**src/rtl/product_bcd_conv.sv**
```systemverilog
// Captures the multiplier product on the rising edge of its done flag and converts it
// to packed BCD with a bit-serial shift-add-3 (double dabble), one bit per clock.
module product_bcd_conv #(
    parameter int WIDTH  = 16,
    parameter int DIGITS = 5
) (
    input  logic                  clk,
    input  logic                  aclr_n,
    input  logic                  done_flag,
    input  logic [WIDTH-1:0]      product_in,
    output logic                  busy,
    output logic [4*DIGITS-1:0]   bcd_out,
    output logic                  bcd_valid,
    output logic                  bcd_strobe
);

    localparam int BW = 4 * DIGITS;
    localparam int CW = (WIDTH > 1) ? $clog2(WIDTH) : 1;

    typedef enum logic {
        IDLE,
        CONV
    } state_t;

    state_t            state;
    state_t            state_next;
    logic              done_d;
    logic [CW-1:0]     count;
    logic [WIDTH-1:0]  bin_sr;
    logic [BW-1:0]     bcd_acc;
    logic [BW-1:0]     bcd_adj;
    logic              trigger;
    logic              last_step;

    // Only a fresh rising edge of the level done flag starts a conversion.
    assign trigger   = done_flag & ~done_d;
    assign last_step = (count == CW'(WIDTH - 1));

    // Per-digit add-3 correction; a digit never exceeds 9 after the shift, so no carry out.
    always_comb begin
        bcd_adj = bcd_acc;
        for (int d = 0; d < DIGITS; d++) begin
            if (bcd_acc[4*d +: 4] >= 4'd5) begin
                bcd_adj[4*d +: 4] = bcd_acc[4*d +: 4] + 4'd3;
            end
        end
    end

    always_comb begin
        state_next = state;
        case (state)
            IDLE:    if (trigger)   state_next = CONV;
            CONV:    if (last_step) state_next = IDLE;
            default: state_next = IDLE;
        endcase
    end

    always_ff @(posedge clk or negedge aclr_n) begin
        if (!aclr_n) begin
            state      <= IDLE;
            done_d     <= 1'b0;
            count      <= '0;
            bin_sr     <= '0;
            bcd_acc    <= '0;
            bcd_out    <= '0;
            busy       <= 1'b0;
            bcd_valid  <= 1'b0;
            bcd_strobe <= 1'b0;
        end else begin
            state      <= state_next;
            done_d     <= done_flag;
            bcd_strobe <= 1'b0;
            case (state)
                IDLE: begin
                    if (trigger) begin
                        bin_sr    <= product_in;
                        bcd_acc   <= '0;
                        count     <= '0;
                        busy      <= 1'b1;
                        bcd_valid <= 1'b0;
                    end
                end
                CONV: begin
                    {bcd_acc, bin_sr} <= {bcd_adj[BW-2:0], bin_sr, 1'b0};
                    count             <= count + CW'(1);
                    // The final shift goes straight to the output register.
                    if (last_step) begin
                        bcd_out    <= {bcd_adj[BW-2:0], bin_sr[WIDTH-1]};
                        bcd_valid  <= 1'b1;
                        bcd_strobe <= 1'b1;
                        busy       <= 1'b0;
                    end
                end
                default: ;
            endcase
        end
    end

endmodule

```
**config.mk**
```make
export PLATFORM = ihp-sg13g2
export DESIGN_NAME = product_bcd_conv
export DESIGN_NICKNAME = d
export VERILOG_FILES = /design/src/rtl/product_bcd_conv.sv
export SDC_FILE = /design/constraint.sdc
export NUM_CORES = 1
export LEC_CHECK = 0
export ABC_AREA = 1
export BUFFER_PORTS_ARGS = -buffer_cell sg13g2_buf_2
export CAP_MARGIN = 20
export CORE_MARGIN = 25
export CORE_UTILIZATION = 40
export CTS_BUF_LIST = sg13g2_buf_2 sg13g2_buf_4 sg13g2_buf_8
export DETAILED_ROUTE_END_ITERATION = 16
export SYNTH_ARGS = -nofsm -noshare
export SYNTH_HDL_FRONTEND = slang
export SYNTH_SLANG_ARGS = --single-unit
```
**constraint.sdc**
```tcl
create_clock -name clk -period 1.18 [get_ports clk]
set_input_delay 0.236 -clock clk [delete_from_list [all_inputs] [get_ports clk]]
set_output_delay 0.236 -clock clk [all_outputs]
set_load 0.01 [all_outputs]
```
# Word level (Yosys, flattened, before mapping)
# Cells that the tools add are included.
# op_classes
n_eq_ne,3
addsub,6
reduce_logical,2
n_bitwise,3
n_lt_le_gt_ge,5
mux,22
# op_table
op,count
one-hot mux 20 bit (2 select lines),1
one-hot mux 16 bit (2 select lines),1
"greater-or-equal comparator 4 x 3 -> 1 bit, second input constant",5
two-way mux 20 bit,1
two-way mux 4 bit,5
"adder 4 x 2 -> 4 bit, second input constant",4
two-way mux 16 bit,1
two-way mux 1 bit,8
one-hot mux 4 bit (2 select lines),1
one-hot mux 1 bit (2 select lines),3
"adder 4 x 1 -> 4 bit, second input constant",1
"equality test 4 bit, second input constant",1
AND reduction 2 bit,2
"adder 3 x 2 -> 3 bit, second input constant",1
two-way mux 3 bit,1
"!= test 2 x 1 -> 1 bit, second input constant",1
"!= test 2 bit, second input constant",1
NOT 1 bit,2
AND 1 bit,1
# word_totals
wordCells,50
output_inout_bits,23
input_bits,19
regBits,65

# Logic depth before layout (Yosys ltp)
# Gate-level depths: netlist of run 1.
# logic_depth
ltp_word,4
mapped_depth,10
mapped_depth_nobuf,9

# Least setup slack after synthesis of run 1
# OpenSTA, ideal clock, no wires.
# synth_timing
path_type,register to register
from,reg count[0]
to,reg bcd_out[15]
path_stages_with_launch,9
slack_ns,0.299
setup_time_ns,0.118
synth_period_minus_slack_ns,0.881
arrival_ns,0.762
n_path_buf,2
path_cell_list,dfrbpq_1 -> nand2_2 -> inv_2 -> nand2_2 -> nor2b_2 -> nand2_2 -> buf_8 -> buf_16 -> mux2_1
# synth_between
elab_chain_cells,2
# synth_lines
item,line_no,source
from (decl),28,logic [CW-1:0] count;
from (signal assigned),85,count <= count + CW'(1);
equality test 4 bit,37,assign last_step = (count == CW'(WIDTH - 1));
AND reduction 2 bit (no line),--,
to (signal assigned),88,"bcd_out <= {bcd_adj[BW-2:0], bin_sr[WIDTH-1]};"
to (decl),12,"output logic [4*DIGITS-1:0] bcd_out,"
# Every way passes these cells.
# A chain may end at the register's enable or synchronous reset.

# Worst setup path in the final report of run 1
# Ends and elaborated chain as after synthesis.

==> metrics.log, run 1 <==
[metrics] maximum buffer depth of the clock tree: 2
[metrics] htree depth: 4
[metrics] Final ANT Viol Nets: 0
[metrics] Fmax achieved: 924 MHz
[metrics] setup TNS: 0 ns
[metrics] Final period util: 91.7%
[metrics] via/cell ratio: 5.51
[metrics] ordered list of cells on the worst path: nand2_2 > inv_2 > nand2_2 > nor2b_2 > nand2_2 > buf_1 > mux2_1
[metrics] pins over their fanout limit: 1
[metrics] Clock Skew: roughly 0.0035 ns
[metrics] final worst setup slack: 0.0976 ns
[metrics] synth cell count leaders: sg13g2_nand2_1 (102), sg13g2_dfrbpq_1 (65), sg13g2_o21ai_1 (33), sg13g2_inv_1 (31), sg13g2_a21oi_1 (14)
[metrics] Metal4 wire len: 80 um
[metrics] sum of Metal3 wire segment lengths after detailed routing: 4310 um
[metrics] worst slack, placed: 0.100 ns
[metrics] class of the tightest hold or removal check: in2reg
[metrics] final hold slack: 0.0828 ns
[metrics] critical path's slowest cell: sg13g2_dfrbpq_1
[metrics] violated checks: fanout limit
[metrics] number of synthesized register bits: 65
[metrics] Well-Tap Cells: 0
[metrics] slew at the pin closest to its max-slew limit: 0.222 ns
[metrics] net total in the final layout: 409
[metrics] RSZ-0062 raised after global routing: false
[metrics] number of different library cells in the post-synthesis netlist: 22
[metrics] cell taking the most area after synthesis: sg13g2_dfrbpq_1
[metrics] total gr overflow: 0
[metrics] area used by sequential logic in the layout: 3180 um^2
[metrics] maximum capacitance violations: 0
[metrics] multi-input logic area: 1780 um^2
[metrics] library cell with the highest instance count after synthesis: sg13g2_nand2_1
[metrics] row count: 30
[metrics] DRC violations left: 0
[metrics] initial antenna violation count: 0
[metrics] overall routed net length: 9230 um
[metrics] 1st-iter DRT viols: 125
[metrics] post-CTS setup buffer count: 0
[metrics] number of buffers inserted by hold repair at cts: 1
[metrics] HPWL Detailed: 7030 um
[metrics] Setup Viol. Count Final: 0
[metrics] Max Transition Viols Final: 0
[metrics] total power divided by cell area: 1420 nW/um^2
[metrics] IO Port Bufs: 41
[metrics] average wire per standard cell: 22.9 um
[metrics] total power after layout: just under 9 mW
[metrics] Crit path arrival time: 1.30 ns
[metrics] number of resized instances in the post-cts repair step: 0
[metrics] overall track demand over capacity in global routing: 4.93%
[metrics] kind of start point of the critical path: register
[metrics] first-pass GRT wire length: 14,700 um
[metrics] final non-filler cell area: approximately 6300 um^2
[metrics] standard cell core area: 13,000 um^2
[metrics] fraction of final layout cells sized beyond drive strength 1: ~20%
[metrics] number of endpoints with negative hold slack in the final report: 0
[metrics] Synth area leaders: sg13g2_dfrbpq_1 (60%), sg13g2_nand2_1 (14%), sg13g2_o21ai_1 (5.6%), sg13g2_inv_1 (3.2%), sg13g2_mux2_2 (2.6%)
[metrics] non-filler instance count after layout: 403
[metrics] post-place instance area: ~5800 um^2
[metrics] via total after detailed routing: 2,221
[metrics] chip height: 165 um
[metrics] average cell area after synthesis: 17.3 um^2
[metrics] data required time at the worst endpoint: 1.39 ns
[metrics] Clock Sinks: 65
[metrics] CTS tree: built
[metrics] number of global-route vias before repair: between 2,000 and 2,500
[metrics] Detailed Routing Iterations Pass 1: 4
[metrics] top fanout value on the critical path: 7
[metrics] Netlist Area Pre-Place: 5330 um^2
[metrics] root buf cell: sg13g2_buf_4
[metrics] # fillers: 771
[metrics] cell total after placement: 370
[metrics] minimum period implied by the final worst setup slack: 1.08 ns
[metrics] area overhead of the layout relative to synthesis: 17.9%
[metrics] total die area: 27,400 um^2
[metrics] Num CTS Buffers: 17
[metrics] worst-case vdd ir drop: 34.0 mV
[metrics] diodes inserted: 0
[metrics] routability-driven placement congestion ratio: 0.494
[metrics] sum of routed wire segments on Metal2: around 4800 um
[metrics] CP most frequent cell: sg13g2_nand2_2
[metrics] share of the synthesized area in the top cell type: 59.7%
[metrics] maximum cell stage delay along the critical path: 0.22 ns
[metrics] total nets after synthesis: around 330
[metrics] leakage power of the design: 453 nW
[metrics] Cells after Synth: 308
[metrics] yosys warns: 1
[metrics] top flip-flop cell by instance count after synthesis: sg13g2_dfrbpq_1
[metrics] Crit. End Element: register
[metrics] die boundary width: 165 um
[metrics] critical setup path kind: reg2reg
[metrics] worst skew pair latency: 0.33 ns
[metrics] pin count of the biggest net entering global routing: 17
[metrics] sequential-to-total area share from yosys stat: 59.7%
[metrics] run status: complete, but fails checks
[metrics] relative slew slack: around 90%
[metrics] top-level I/O count: 42
[metrics] post-layout utilization of the core: 48.3%
[metrics] initial standard-cell utilization of the core: 41.0%
[metrics] clock-pin slew of the registers on the worst-case setup and hold paths: 0.03 ns
==> where the power goes <==
| part | internal (mW) | switching (mW) |
|---|---|---|
| combinational | 1.03 | 1.40 |
| clock | 1.06 | 0.646 |
| sequential | 4.42 | 0.361 |
==> critical path: cells and delay by family (launching register included) <==
family | cells | cell delay (ns)
buf+inv | 2 | 0.21
mux | 1 | 0.16
simple gates | 4 | 0.38
flops | 1 | 0.22
==> registers in the layout, summed over array words and instances (netlist names) <==
name and flops:
bcd_acc 20, bcd_out 20, bin_sr 16, count 4, bcd_strobe 1, bcd_valid 1
busy 1, done_d 1, state 1
==> area by class of cell <==
type	instances	area share, %
multi-input combinational	198	28.3
clock inverter	15	1.30
clock buffer	17	6.23
timing repair buffer	74	10.4
sequential	65	50.6
inverter	34	3.20
==> kinds of logic (layout without fill, tap and decap cells) <==
| group | after synthesis | after routing | synth area share (%) |
|---|---|---|---|
| buffers and inverters | 45 | 140 | 6.97 |
| and+or+nand+nor | 124 | 124 | 17.8 |
| AOI/OAI and AO/OA | 56 | 56 | 9.82 |
| DFF | 65 | 65 | 59.7 |
| xor gates and xnor gates | 9 | 9 | 2.45 |
| muxes | 9 | 9 | 3.30 |
==> cells in the final DEF (no fill, tap or decap) <==
cell type	n
sg13g2_nand2b_1	1
sg13g2_o21ai_1	33
sg13g2_buf_8	17
sg13g2_nor2_1	3
sg13g2_nand3_1	11
sg13g2_nor2b_1	1
sg13g2_dlygate4sd3_1	1
sg13g2_inv_8	1
sg13g2_inv_1	46
sg13g2_a21oi_1	14
sg13g2_buf_2	45
sg13g2_nor2b_2	1
sg13g2_nand2_1	102
sg13g2_nor2_2	1
sg13g2_dfrbpq_1	65
sg13g2_inv_2	2
sg13g2_mux2_2	7
sg13g2_a22oi_1	9
sg13g2_buf_1	26
sg13g2_nand2_2	4
sg13g2_buf_4	2
sg13g2_xnor2_1	9
sg13g2_mux2_1	2
==> metal layers <==
layer	vias up	part of all wire (%)	track usage [%]
Metal2	987	52	11.8
Metal5	-	0	0
Metal4	0	0.87	0
Metal1	1216	-	-
Metal3	18	47	8.29
==> path summary, 6_finish.rpt <==
| path | to | start | slack [ns] | cells past startpoint |
|---|---|---|---|---|
| max in group asynchronous | bcd_acc[6]$_DFFE_PN0P_ | aclr_n | 0.70 | 3 |
| hold reg to reg | busy$_DFFE_PN0P_ | busy$_DFFE_PN0P_ | 0.29 | 2 |
| hold / removal | bin_sr[0]$_DFFE_PN0P_ | product_in[0] | 0.08 | 3 |
| setup / recovery | bcd_out[15]$_DFFE_PN0P_ | count[0]$_DFFE_PN0P_ | 0.1 | 7 |
| min in group asynchronous | bin_sr[14]$_DFFE_PN0P_ | aclr_n | 0.16 | 1 |
| setup reg to reg | bcd_out[15]$_DFFE_PN0P_ | count[0]$_DFFE_PN0P_ | 0.1 | 7 |
Power figures use the tool's default switching activity.
==> run 2: changes to the inputs <==
--- a/config.mk
+++ b/config.mk
@@ -8,10 +8,10 @@
 export ABC_AREA = 1
 export BUFFER_PORTS_ARGS = -buffer_cell sg13g2_buf_2
 export CAP_MARGIN = 20
-export CORE_MARGIN = 25
 export CORE_UTILIZATION = 40
 export CTS_BUF_LIST = sg13g2_buf_2 sg13g2_buf_4 sg13g2_buf_8
 export DETAILED_ROUTE_END_ITERATION = 16
+export SETUP_SLACK_MARGIN = 0.5
 export SYNTH_ARGS = -nofsm -noshare
 export SYNTH_HDL_FRONTEND = slang
 export SYNTH_SLANG_ARGS = --single-unit
==> run 2 against run 1 <==
Compared with the run above:
- the run still ends with fanout limit unresolved
- power increased by 17%
- die area is 17% lower
- non-clock buffer count up 68
- maximum frequency up 18%
- first-iteration DRC count down 24%
- cell area rose by 22%
- register-to-register slack better by 0.17 ns
- clock power barely moved
- critical path type unchanged
==> metrics.log, run 2 (same netlist as run 1, synthesis figures left out) <==
[metrics] run status: complete, but fails checks
[metrics] violated checks: fanout limit
[metrics] via total after detailed routing: 2,475
[metrics] critical register-to-register path startpoint: count[0]$_DFFE_PN0P_
[metrics] average wire per standard cell: 21.8 um
[metrics] overall routed net length: about 10,000 um
[metrics] Well-Tap Cells: 0
[metrics] top fanout value on the critical path: 8
[metrics] htree depth: 4
[metrics] Clock Sinks: 65
[metrics] Crit. End Element: register
[metrics] RSZ-0062 raised after global routing: true
[metrics] pin count of the biggest net entering global routing: 17
[metrics] commonest non-fill, non-tap cell in the layout: sg13g2_buf_1
[metrics] maximum capacitance violations: 0
[metrics] total gr overflow: 0
[metrics] Fmax achieved: around 1100 MHz
[metrics] slew at the pin closest to its max-slew limit: 0.214 ns
[metrics] CP most frequent cell: sg13g2_nand2_2
[metrics] Detailed Routing Iterations Pass 1: 4
[metrics] capture point of the critical path: bcd_out[11]$_DFFE_PN0P_
[metrics] maximum buffer depth of the clock tree: 2
[metrics] die boundary width: 150 um
[metrics] # fillers: 690
[metrics] number of global-route vias before repair: 2,495
[metrics] DRC violations left: 0
[metrics] minimum period implied by the final worst setup slack: 0.914 ns
[metrics] Num CTS Buffers: 17
[metrics] total power divided by cell area: 1360 nW/um^2
[metrics] worst-case register-to-register setup slack: 0.27 ns
[metrics] critical path's slowest cell: sg13g2_dfrbpq_2
[metrics] maximum cell stage delay along the critical path: approximately 0.19 ns
[metrics] fraction of final layout cells sized beyond drive strength 1: 40.8%
[metrics] chip height: 150 um
[metrics] post-place instance area: just under 6000 um^2
[metrics] Setup Viol. Count Final: 0
[metrics] relative slew slack: 91.5%
[metrics] final non-filler cell area: 7660 um^2
[metrics] root buf cell: sg13g2_buf_4
[metrics] net total in the final layout: 477
[metrics] top-level I/O count: 42
[metrics] leakage power of the design: around 400 nW
[metrics] kind of start point of the critical path: register
[metrics] initial standard-cell utilization of the core: 40.8%
[metrics] via/cell ratio: 5.25
[metrics] setup TNS: 0 ns
[metrics] diodes inserted: 0
[metrics] initial antenna violation count: 0
[metrics] class of the tightest hold or removal check: in2reg
[metrics] CTS tree: built
[metrics] 1st-iter DRT viols: 95
[metrics] Final period util: roughly 77%
[metrics] first-pass GRT wire length: approximately 16,000 um
[metrics] data required time at the worst endpoint: 1.39 ns
[metrics] critical setup path kind: reg2reg
[metrics] HPWL Detailed: approximately 6800 um
[metrics] Max Transition Viols Final: 0
[metrics] ordered list of cells on the worst path: nand2_2 > inv_2 > nand2_2 > nor2b_2 > nand2_2 > buf_2 > buf_8 > mux2_2
[metrics] overall track demand over capacity in global routing: under 10%
[metrics] Reg-to-Reg End: bcd_out[11]$_DFFE_PN0P_
[metrics] worst slack, placed: 0.0834 ns
[metrics] Crit path arrival time: about 1.1 ns
[metrics] clock-pin slew of the registers on the worst-case setup and hold paths: 0.03 ns
[metrics] timing startpoint of the critical path: count[0]$_DFFE_PN0P_
[metrics] Final ANT Viol Nets: 0
[metrics] routability-driven placement congestion ratio: 0.500
[metrics] Clock Skew: 0.00462 ns
[metrics] row count: 30
[metrics] most frequent cells in the layout: sg13g2_buf_1 (62), sg13g2_nand2_2 (54), sg13g2_dfrbpq_1 (53)
[metrics] IO Port Bufs: 41
[metrics] standard cell core area: 13,100 um^2
[metrics] area overhead of the layout relative to synthesis: 43.7%
[metrics] final worst setup slack: 0.266 ns
[metrics] final hold slack: 0.0661 ns
[metrics] worst skew pair latency: 0.34 ns
[metrics] worst-case vdd ir drop: 19.8 mV
[metrics] pins over their fanout limit: 1
[metrics] number of endpoints with negative hold slack in the final report: 0
[metrics] total die area: about 23,000 um^2
[metrics] biggest regs: bcd_acc: 20 flops, bcd_out: 20 flops, bin_sr: 16 flops
[metrics] Register-to-Register Path Depth: 8
## run 2: cell count changes in the layout (fill, tap and decap cells not counted), moves of 3 or more
cell and change:
sg13g2_inv_1 -12, sg13g2_a21oi_2 +3, sg13g2_buf_1 +36, sg13g2_nand2_2 +50, sg13g2_buf_8 +18, sg13g2_buf_16 +7
sg13g2_a21oi_1 -3, sg13g2_nand2_1 -50, sg13g2_dfrbpq_1 -12, sg13g2_buf_2 +6, sg13g2_inv_4 +6, sg13g2_inv_2 +5
sg13g2_dfrbpq_2 +12
## run 2: layer usage
layer / wire length, um / track usage [%] / part of all wire [%]
Metal2: 5740 / 15.5 / 56
Metal3: 4410 / 9.94 / 43
Metal4: 118 / 0 / 1.1
Metal5: 0 / 0 / 0
## run 2: how the worst min path moves through the flow
stage	from	end	slack, ns	cells after the start
final	product_in[0]	bin_sr[0]$_DFFE_PN0P_	0.07	3
after global routing	product_in[0]	bin_sr[0]$_DFFE_PN0P_	0.05	3
after CTS	product_in[0]	bin_sr[0]$_DFFE_PN0P_	0.06	3
after detailed placement	bcd_out[2]$_DFFE_PN0P_	bcd_out[2]$_DFFE_PN0P_	0.28	2
after global placement	bcd_out[6]$_DFFE_PN0P_	bcd_out[6]$_DFFE_PN0P_	0.28	2
after floorplan	bin_sr[15]$_DFFE_PN0P_	bcd_acc[0]$_DFFE_PN0P_	0.27	2
## run 2: layout make-up
cell class | count | area, um^2 | share of cell area (%)
clock buffers | 17 | 392 | 5.11
inverters | 34 | 272 | 3.55
multi-input cells | 198 | 1990 | 25.9
repair buffers | 142 | 1720 | 22.5
clock inverters | 15 | 81.6 | 1.07
flip-flops and latches | 65 | 3210 | 41.8
## run 2: repair_timing
action,in CTS,in global routing
pin swaps,13,19
hold endpoints to repair,1,0
hold buffers,1,0
setup buffers,45,23
resized for setup,62,53
gates cloned,0,0
endpoints found under the setup margin,87,87
## run 2: where the power goes
group	switching [mW]	total, mW	internal (mW)
Combinational	1.88	3.88	2.00
Clock	0.651	1.71	1.06
Sequential	0.386	4.85	4.46
## run 2: worst max-delay path: cells and delay by family, from the launching register on
family | cells | cell delay, ns
DFF | 1 | 0.19
buffers and inverters | 3 | 0.22
and+or+nand+nor | 4 | 0.24
muxes | 1 | 0.14
## run 2: through the flow
stage	utilization (%)	instances	total power, mW
after floorplan	-	308	6.75
after global routing	58.7	471	11.0
after detailed placement	45.5	370	7.43
after CTS	54.6	448	9.87
final	58.7	471	10.4
after global placement	45.5	370	7.37
